<file path="src/rtl/mc14500_pkg.sv">
// Shared constants for the MC14500B ICU and its program sequencer:
// opcodes, ICU phase encoding, program-word field layout.
package mc14500_pkg;

    localparam logic [3:0] OPC_NOPO = 4'h0;
    localparam logic [3:0] OPC_LD   = 4'h1;
    localparam logic [3:0] OPC_LDC  = 4'h2;
    localparam logic [3:0] OPC_AND  = 4'h3;
    localparam logic [3:0] OPC_ANDC = 4'h4;
    localparam logic [3:0] OPC_OR   = 4'h5;
    localparam logic [3:0] OPC_ORC  = 4'h6;
    localparam logic [3:0] OPC_XNOR = 4'h7;
    localparam logic [3:0] OPC_STO  = 4'h8;
    localparam logic [3:0] OPC_STOC = 4'h9;
    localparam logic [3:0] OPC_IEN  = 4'hA;
    localparam logic [3:0] OPC_OEN  = 4'hB;
    localparam logic [3:0] OPC_JMP  = 4'hC;
    localparam logic [3:0] OPC_RTN  = 4'hD;
    localparam logic [3:0] OPC_SKZ  = 4'hE;
    localparam logic [3:0] OPC_NOPF = 4'hF;

    // ICU state_out encoding
    localparam logic ST_FETCH          = 1'b0;
    localparam logic ST_DECODE_EXECUTE = 1'b1;

    // Program word layout: opcode in the low nibble, operand above it
    localparam int OPC_LSB     = 0;
    localparam int OPC_W       = 4;
    localparam int OPERAND_LSB = 4;

    typedef enum logic [1:0] {
        PC_SEQ  = 2'd0,
        PC_JUMP = 2'd1,
        PC_POP  = 2'd2
    } pc_sel_e;

endpackage

</file>
<file path="src/rtl/mc14500b_rstack.sv">
// Return-address LIFO for the MC14500B sequencer, with sticky
// overflow/underflow flags. Push and pop are never requested together.
module mc14500b_rstack #(
    parameter int ADDR_W      = 8,
    parameter int STACK_DEPTH = 4
) (
    input  logic                           clk_in,
    input  logic                           rst,
    input  logic                           push,
    input  logic                           pop,
    input  logic [ADDR_W-1:0]              push_data,
    output logic [ADDR_W-1:0]              top,
    output logic                           empty,
    output logic                           ovf,
    output logic                           unf,
    output logic [$clog2(STACK_DEPTH):0]   sp
);

    localparam int PTR_W = $clog2(STACK_DEPTH);

    logic [ADDR_W-1:0] mem [STACK_DEPTH];
    logic [PTR_W:0]    sp_q;
    logic [PTR_W-1:0]  wr_idx;
    logic [PTR_W-1:0]  top_idx;
    logic              full;

    assign full    = (sp_q == (PTR_W+1)'(STACK_DEPTH));
    assign empty   = (sp_q == '0);
    assign wr_idx  = sp_q[PTR_W-1:0];
    // When full the low pointer bits wrap to 0, so minus one still lands on the last entry
    assign top_idx = sp_q[PTR_W-1:0] - 1'b1;
    assign top     = mem[top_idx];
    assign sp      = sp_q;

    always_ff @(posedge clk_in or posedge rst) begin
        if (rst) begin
            sp_q <= '0;
            ovf  <= 1'b0;
            unf  <= 1'b0;
        end else if (push) begin
            if (full) ovf  <= 1'b1;
            else      sp_q <= sp_q + 1'b1;
        end else if (pop) begin
            if (empty) unf  <= 1'b1;
            else       sp_q <= sp_q - 1'b1;
        end
    end

    // NOTE: the entry storage is deliberately left out of reset; with sp
    // cleared nothing above the pointer is ever read, so resetting it buys nothing.
    always_ff @(posedge clk_in) begin
        if (push && !full) mem[wr_idx] <= push_data;
    end

endmodule

</file>
<file path="src/rtl/mc14500b_seq.sv">
// Program sequencer for the MC14500B ICU: PC, opcode/operand split,
// JMP/RTN resolution with delay slot and a NOPF-marked call stack.
module mc14500b_seq
    import mc14500_pkg::*;
#(
    parameter int ADDR_W      = 8,
    parameter int STACK_DEPTH = 4
) (
    input  logic                           clk_in,
    input  logic                           rst,
    output logic [ADDR_W-1:0]              prog_addr,
    input  logic [4+ADDR_W-1:0]            prog_data,
    output logic [3:0]                     I,
    output logic [ADDR_W-1:0]              io_addr,
    input  logic                           icu_state,
    input  logic                           jmp,
    input  logic                           rtn,
    input  logic                           flgf,
    output logic                           stack_ovf,
    output logic                           stack_unf,
    output logic [$clog2(STACK_DEPTH):0]   sp_dbg
);

    logic [ADDR_W-1:0] pc_q;
    logic [ADDR_W-1:0] io_q;
    logic [ADDR_W-1:0] tgt_q;
    logic              call_pending_q;

    logic [ADDR_W-1:0] operand;
    logic [ADDR_W-1:0] pc_plus1;
    logic [ADDR_W-1:0] next_pc;
    logic [ADDR_W-1:0] stack_top;
    logic              stack_empty;
    logic              fetch_en;
    logic              push;
    logic              pop;
    pc_sel_e           pc_sel;

    assign fetch_en  = (icu_state == ST_FETCH);
    assign operand   = prog_data[OPERAND_LSB +: ADDR_W];
    assign I         = prog_data[OPC_LSB +: OPC_W];
    assign pc_plus1  = pc_q + 1'b1;
    assign prog_addr = pc_q;
    assign io_addr   = io_q;

    // NOTE: every output of this block is given a default before any branch,
    // so no path leaves a signal unassigned and no latch is inferred.
    always_comb begin
        pc_sel = PC_SEQ;
        push   = 1'b0;
        pop    = 1'b0;
        if (rtn) begin
            // rtn outranks jmp; an empty stack falls through to pc+1 and flags underflow
            pop    = fetch_en;
            pc_sel = stack_empty ? PC_SEQ : PC_POP;
        end else if (jmp) begin
            pc_sel = PC_JUMP;
            push   = fetch_en && call_pending_q;
        end
    end

    always_comb begin
        next_pc = pc_plus1;
        unique case (pc_sel)
            PC_JUMP: next_pc = tgt_q;
            PC_POP:  next_pc = stack_top;
            default: next_pc = pc_plus1;
        endcase
    end

    // NOTE: state registers use non-blocking assignments so every register
    // samples the pre-edge values (tgt_q must still hold the JMP operand here).
    always_ff @(posedge clk_in or posedge rst) begin
        if (rst) begin
            pc_q           <= '0;
            io_q           <= '0;
            tgt_q          <= '0;
            call_pending_q <= 1'b0;
        end else if (fetch_en) begin
            pc_q           <= next_pc;
            io_q           <= operand;
            tgt_q          <= operand;
            // A call marker lives exactly one fetch: the push consumes it or it lapses
            call_pending_q <= flgf;
        end
    end

    mc14500b_rstack #(
        .ADDR_W      (ADDR_W),
        .STACK_DEPTH (STACK_DEPTH)
    ) u_rstack (
        .clk_in    (clk_in),
        .rst       (rst),
        .push      (push),
        .pop       (pop),
        .push_data (pc_plus1),
        .top       (stack_top),
        .empty     (stack_empty),
        .ovf       (stack_ovf),
        .unf       (stack_unf),
        .sp        (sp_dbg)
    );

endmodule

</file>
<file path="config.mk">
export PLATFORM = asap7
export DESIGN_NAME = mc14500b_seq
export DESIGN_NICKNAME = d
export VERILOG_FILES = /design/src/rtl/mc14500_pkg.sv /design/src/rtl/mc14500b_rstack.sv /design/src/rtl/mc14500b_seq.sv
export SDC_FILE = /design/constraint.sdc
export NUM_CORES = 1
export LEC_CHECK = 0
export BUFFER_PORTS_ARGS = -buffer_cell BUFx2_ASAP7_75t_R
export CORE_UTILIZATION = 30
export CORNER = WC
export DETAILED_ROUTE_END_ITERATION = 8
export PLACE_DENSITY = 0.54
export SLEW_MARGIN = 5
export SYNTH_ARGS = -nofsm -noshare
export SYNTH_HDL_FRONTEND = slang
export SYNTH_SLANG_ARGS = --single-unit
</file>
<file path="constraint.sdc">
# times in ps, capacitances in fF
create_clock -name clk_in -period 432 [get_ports clk_in]
set_clock_uncertainty 15 [all_clocks]
set_input_delay 64.8 -clock clk_in [delete_from_list [all_inputs] [get_ports clk_in]]
set_output_delay 64.8 -clock clk_in [all_outputs]
set_load 10 [all_outputs]
</file>
==> summary.txt, run 1 <==
Setup path
  – CP Max Fanout: 5
  – CP Capture Type: primary output
  – CP Launch Type: flop
  – Worst Path Required: 352 ps
  – Data arrival, critical path: 335 ps
  – WS Path Type: reg2out

Power and ir drop
  – Internal power component: 362 uW
  – Clock power share: 9.7%
  – Leak pwr: 474 nW
  – Pwr dens: 12400 nW/um^2
  – Switching Share: 40.3%
  – Combinational share of power: 52.9%
  – Sw Pwr: 245 uW
  – VDD IR-drop max: 2.69 mV
  – Part of the power in registers: 37.4%

Place
  – IO Port Bufs: 34
  – Cell Area, Placed: 47.2 um^2
  – Post-DP HPWL: 625 um
  – Placed insts: 459
  – Gpl congestion: 0.527

Final layout
  – Design Area, Final: 48.9 um^2
  – Share of cells above drive strength 1: 40.6%
  – Fillers: 711
  – Storage cell area: 17.7 um^2
  – Area occupied by multi-input gates: 20.2 um^2
  – Number of diodes: 0
  – Area Growth Syn to Fin: 13.7%
  – Non-filler cells, final: 480
  – Nets: 409
  – Final core utilization: 34.5%

Timing
  – Slew Limit Fails: 0
  – Max_slew headroom: 62.7%
  – F_max: 2410 MHz
  – Setup TNS: 0 ps
  – Final setup violation count: 0
  – Period minus WS final: 415 ps
  – RSZ-0062 raised after global routing: no
  – Slew at the pin with the worst max-slew slack: 119 ps
  – Final period utilization: 96.1%
  – Hold WS: 10.8 ps
  – Final hold vios: 0

CTS
  – Root Driver: BUFx4
  – Clock latency on the worst-skew pair: 86 ps
  – Sink Count: 54
  – Number of buffers on the longest clock path: 2
  – CTS tree: built
  – CTS buffer count: 5
  – Number of H-tree levels: 2
  – Clk pin slew, worst setup/hold paths: 45 ps

Detailed routing
  – Detailed Route WL: 879 um
  – DRC violations left: 0
  – Drt wl/cell: 1.83 um
  – Routed vias: 3064
  – Initial DRC Count: 84
  – Post-DRT Antenna Nets: 0
  – Routed vias/inst: 6.38
  – Drt pass-1 iters: 4

Synth
  – Synth Warn #: 1
  – Yosys cell types: 29
  – Sequential area share after synthesis: 41.1%
  – Yosys top cell area share: 21.7%
  – Synth cell count leaders: 57 x NAND2x1, 41 x OA21x2, 39 x INVx1
  – Top cell type by total area after synthesis: DFFHQNx1
  – FF+latch count, synth: 54
  – Share of flip-flops with an asynchronous set or reset: 40.7%
  – Mean Syn Cell Area: 0.133 um^2
  – Ys flop type: DFFHQNx1
  – Cells after Synth: 323
  – Top-count cell post-synth: NAND2x1
  – Synth top area cells: DFFHQNx1 22%, DFFASRHQNx1 19%, NAND2x1 12%
  – Synth Cell Area: 43.0 um^2

Global routing
  – Grt total ovfl: 0
  – First-pass GRT wire length: 1.37 mm
  – Number of global-route vias before repair: 2744
  – Largest net degree at the start of global routing: 29
  – All-layer global routing usage: 5.62%

Die
  – Die Ht: 14.0 um
  – Die area: 195 um^2
  – Starting Density: 30.4%
  – Die width: 14.0 um
  – Core Area: 142 um^2
  – Row Count: 44
  – IO Count: 43

Min path
  – Worst hold-check path type: in2reg

Outcome
  – Status: finished, final reports clean

Run
  – Maximum capacitance violations: 0
[critical path, stage by stage (launching register included)]
cell         delay, ps
DFFASRHQNx1        131
INVx1               49
BUFx2               70
[placed cells by master, fill, tap and decap left out]
cell         Yosys  layout
AND2x2          13      13
AND3x1          11      11
AO21x1          15      15
AO21x2           1       1
AO221x1          3       3
AOI21x1          2       2
BUFx2           11      59
BUFx3            0       8
BUFx4            0       5
BUFx4f           0       1
BUFx5            0       1
DFFASRHQNx1     22      22
DFFHQNx1        32      32
INVx1           39      39
INVx2            2       2
NAND2x1         57      57
NAND3x1          1       1
NOR2x1           4       4
OA211x2         19      19
OA21x2          41      41
OA22x2           3       3
OA31x2           2       2
OAI21x1          3       3
OR2x2            1       1
OR3x1           11      11
OR4x1            5       5
OR5x1            4       4
TIEHIx1          1      22
XNOR2x1          2       2
XNOR2x2          2       2
XOR2x2           1       1
[cell families (layout without fill, tap and decap cells)]
logic type,Yosys count,in the layout,share of synthesized area [%]
AOI/OAI and AO/OA,89,89,22.6
xor gates and xnor gates,5,5,1.93
buffers and inverters,67,115,12.0
DFF,54,54,41.1
other,1,22,0.102
and+or+nand+nor,107,107,22.4
[power groups by stage]
| stage | Combinational, mW | Sequential (mW) | Clock (mW) |
|---|---|---|---|
| 3_3_place_gp | 0.315 | 0.236 | 0 |
| 6_report | 0.322 | 0.228 | 0.0589 |
| 5_1_grt | 0.336 | 0.231 | 0.0637 |
| 3_5_place_dp | 0.315 | 0.235 | 0 |
| 4_1_cts | 0.323 | 0.228 | 0.0605 |
| 2_1_floorplan | 0.289 | 0.228 | 0 |
[routing by layer]
layer	routed length [um]	part of all wire [%]	track usage [%]
M5	23	2.6	1.64
M7	0	0	0
M6	0	0	0.0333
M2	384	44	13.5
M4	67	7.6	1.67
M3	404	46	10.5
[stage by stage]
step           total power, mW  setup WS (ps)
2_1_floorplan            0.517           28.8
3_3_place_gp             0.550           39.0
3_5_place_dp             0.550           35.1
4_1_cts                  0.611           5.07
5_1_grt                  0.631           4.14
6_report                 0.608           16.9
[registers in the layout, summed over array words and instances (netlist names)]
| signal | cells |
|---|---|
| tgt_q | 8 |
| prog_addr | 8 |
| u_rstack.sp | 3 |
| u_rstack.unf | 1 |
| u_rstack.ovf | 1 |
| u_rstack.mem | 32 |
| call_pending_q | 1 |
[path summary, 6_finish.rpt]
kind | start | end | slack (ps) | depth (start not counted)
worst min register to register | u_rstack.unf | u_rstack.unf | 66 | 1
min in group asynchronous | rst | tgt_q[5] | 20 | 4
max in group asynchronous | rst | tgt_q[0] | 276 | 5
worst min-delay path | prog_data[7] | tgt_q[3] | 11 | 3
worst max register to register | u_rstack.sp[0] | u_rstack.mem[0][5] | 29 | 6
worst max-delay path | prog_addr[5] | prog_addr[5] | 17 | 2
[timing repair]
| action | 4_1_cts | 5_1_grt |
|---|---|---|
| setup buffers | 2 | 0 |
| hold endpoints to repair | 13 | 0 |
| endpoints found under the setup margin | 2 | 1 |
| gates resized for setup | 0 | 1 |
| hold buffers | 11 | 0 |
| cloned | 0 | 0 |
[area by class of cell]
cell class	count	share of cell area, %
flip-flops and latches	54	36.1
tie cells	22	1.97
inverters	41	3.72
clock buffers	8	1.58
repair buffers	66	10.2
multi-input cells	201	41.2
well taps	88	5.24
(Power assumes the default switching activity.)
==> run 2, diff against run 1 <==
Settings changed: MAX_ROUTING_LAYER set to M5, REMOVE_ABC_BUFFERS set to 1.
==> run 2 against run 1 <==
  * Clock-buffer cell count did not move
  * Design area down 0.12%
  * Hold slack worse by 1.7 ps
  * Sequential cell count unchanged
  * Sequential power barely moved
  * First-iteration DRC count fell by 11%
  * Critical path depth did not move
  * Non-clock buffer count did not move
  * Wire length up 4.3%
  * Power down 0.40%
  * Register-to-register slack got worse by 12 ps
  * Clock power shrank 3%
  * Critical path type unchanged
  * Critical endpoint is now sp_dbg[1]
  * Largest cell class unchanged
  * Largest power group unchanged
==> summary.txt, run 2 (same netlist as run 1, synthesis figures left out) <==
Die
  – Die Ht: 14.0 um (unchanged)
  – Core Area: 142 um^2 (unchanged)
  – Starting Density: 30.4% (unchanged)
  – Die width: 14.0 um (unchanged)
  – Die area: 195 um^2 (unchanged)
  – Row Count: 44 (unchanged)
  – IO Count: 43 (unchanged)

Timing
  – Final period utilization: 96.4% (was 96.1%)
  – RSZ-0062 raised after global routing: no (unchanged)
  – F_max: 2400 MHz (was 2410 MHz)
  – Final setup violation count: 0 (unchanged)
  – Period minus WS final: 416 ps (was 415 ps)
  – Slew at the pin with the worst max-slew slack: 123 ps (was 119 ps)
  – Final hold vios: 0 (unchanged)
  – Setup TNS: 0 ps (unchanged)
  – Slew Limit Fails: 0 (unchanged)
  – Max_slew headroom: 61.7% (was 62.7%)

Run
  – Maximum capacitance violations: 0 (unchanged)

CTS
  – Sink Count: 54 (unchanged)
  – Clock latency on the worst-skew pair: 87 ps (was 86 ps)
  – Root Driver: BUFx4 (unchanged)
  – CTS tree: built (unchanged)
  – Clk pin slew, worst setup/hold paths: 43 ps (was 45 ps)
  – Number of buffers on the longest clock path: 2 (unchanged)
  – Number of H-tree levels: 2 (unchanged)
  – CTS buffer count: 5 (unchanged)

Global routing
  – Grt total ovfl: 0 (unchanged)
  – All-layer global routing usage: 7.78% (was 5.62%)
  – First-pass GRT wire length: 1.44 mm (was 1.37 mm)
  – Largest net degree at the start of global routing: 29 (unchanged)
  – Number of global-route vias before repair: 2802 (was 2744)

Detailed routing
  – Top Layer Used: M5
  – DR WL M3: 436 um (was 404 um)
  – Initial DRC Count: 75 (was 84)
  – Detailed Route WL: 917 um (was 879 um)
  – Routed vias/inst: 6.21 (was 6.38)
  – Drt wl/cell: 1.91 um (was 1.83 um)
  – Post-DRT Antenna Nets: 0 (unchanged)
  – M4 wire length: 54 um (was 67 um)
  – DRC violations left: 0 (unchanged)
  – Drt pass-1 iters: 4 (unchanged)
  – Routed vias: 2980 (was 3064)
  – Wire length on M2: 397 um (was 384 um)

Place
  – IO Port Bufs: 34 (unchanged)
  – Gpl congestion: 0.609 (was 0.527)
  – Post-DP HPWL: 649 um (was 625 um)

Final layout
  – Nets: 409 (unchanged)
  – Share of cells above drive strength 1: 40.6% (unchanged)
  – Number of diodes: 0 (unchanged)
  – Final core utilization: 34.5% (about the same)
  – Commonest non-fill, non-tap cell in the layout: BUFx2 (unchanged)
  – Area Growth Syn to Fin: 13.6% (was 13.7%)
  – Most flops, register: u_rstack.mem (unchanged)
  – Largest register FFs: 32 (unchanged)
  – Commonest cells after routing, fill and taps aside: 63 x BUFx2, 57 x NAND2x1, 41 x OA21x2 (was 59 x BUFx2, 57 x NAND2x1, 41 x OA21x2)

Setup path
  – CP Capture Type: primary output (unchanged)
  – CP Max Fanout: 8 (was 5)
  – Data arrival, critical path: 336 ps (was 335 ps)
  – WS Path Type: reg2out (unchanged)
  – CP Launch Type: flop (unchanged)
  – Worst Path Required: 352 ps (about the same)

Min path
  – Worst hold-check path type: in2async (was in2reg)

Power and ir drop
  – Pwr dens: 12400 nW/um^2 (about the same)
  – VDD IR-drop max: 2.35 mV (was 2.69 mV)
  – Leak pwr: 472 nW (was 474 nW)

Outcome
  – Status: finished, final reports clean (unchanged)
run 2: changes by cell type in the layout (fill, tap and decap cells not counted):
| cell | previous run | this run |
|---|---|---|
| BUFx2 | 59 | 63 |
| BUFx3 | 8 | 4 |
run 2: cell type report:
| class | count | area [um^2] |
|---|---|---|
| fill | 709 | 92.9 |
| multi-input combinational | 201 | 20.2 |
| sequential | 54 | 17.7 |
| timing repair buffer | 66 | 4.96 |
| tap | 88 | 2.57 |
| inverter | 41 | 1.82 |
| tie | 22 | 0.962 |
| clock buffer | 8 | 0.729 |
run 2: where the power goes:
| group | switching, mW | total [mW] | internal (mW) | leakage (nW) |
|---|---|---|---|---|
| clock | 0.0353 | 0.0570 | 0.0217 | 11.1 |
| combinational | 0.172 | 0.322 | 0.150 | 300 |
| sequential | 0.0376 | 0.227 | 0.189 | 161 |
run 2: per-layer routing:
| metal | vias to the layer above | global-route usage [%] |
|---|---|---|
| M6 | 0 | - |
| M3 | 141 | 11.4 |
| M1 | 1175 | - |
| M2 | 1626 | 14.2 |
| M7 | - | - |
| M5 | 0 | 2.09 |
| M4 | 38 | 1.49 |
run 2: worst paths after layout:
kind	startpoint	end	slack [ps]	cells past startpoint
worst max register to register	u_rstack.sp[1]	prog_addr[4]	17	5
min in group clk_in	prog_data[4]	tgt_q[0]	12	3
worst max-delay path	u_rstack.sp[1]	sp_dbg[1]	16	2
worst min register to register	u_rstack.ovf	u_rstack.ovf	67	1
max in group asynchronous	rst	prog_addr[2]	262	4
worst min-delay path	rst	prog_addr[4]	9	3
run 2: worst max-delay path: stages, from the launching register on:
cell and delay (ps):
DFFASRHQNx1 144, INVx2 37, BUFx2 67
run 2: through the flow:
| step | cell area [um^2] | hold WS [ps] | setup slack (ps) | std cells | power (mW) |
|---|---|---|---|---|---|
| detailed placement | 47.2 | 66.7 | 23.2 | 459 | 0.549 |
| floorplan | 40.6 | 59.7 | -246 | 318 | 0.492 |
| CTS | 48.8 | 7.53 | 11.1 | 479 | 0.608 |
| global placement | 47.2 | 66.6 | 27.0 | 459 | 0.549 |
| global route | 48.9 | 4.59 | 2.02 | 480 | 0.631 |
| finish | 48.9 | 9.10 | 15.7 | 480 | 0.606 |
run 2: timing repair:
action                                  in CTS  in global routing
setup buffers                                2                  1
hold buffers                                10                  0
gates resized for setup                      1                  1
hold endpoints to repair                    16                  0
endpoints found under the setup margin       2                  2
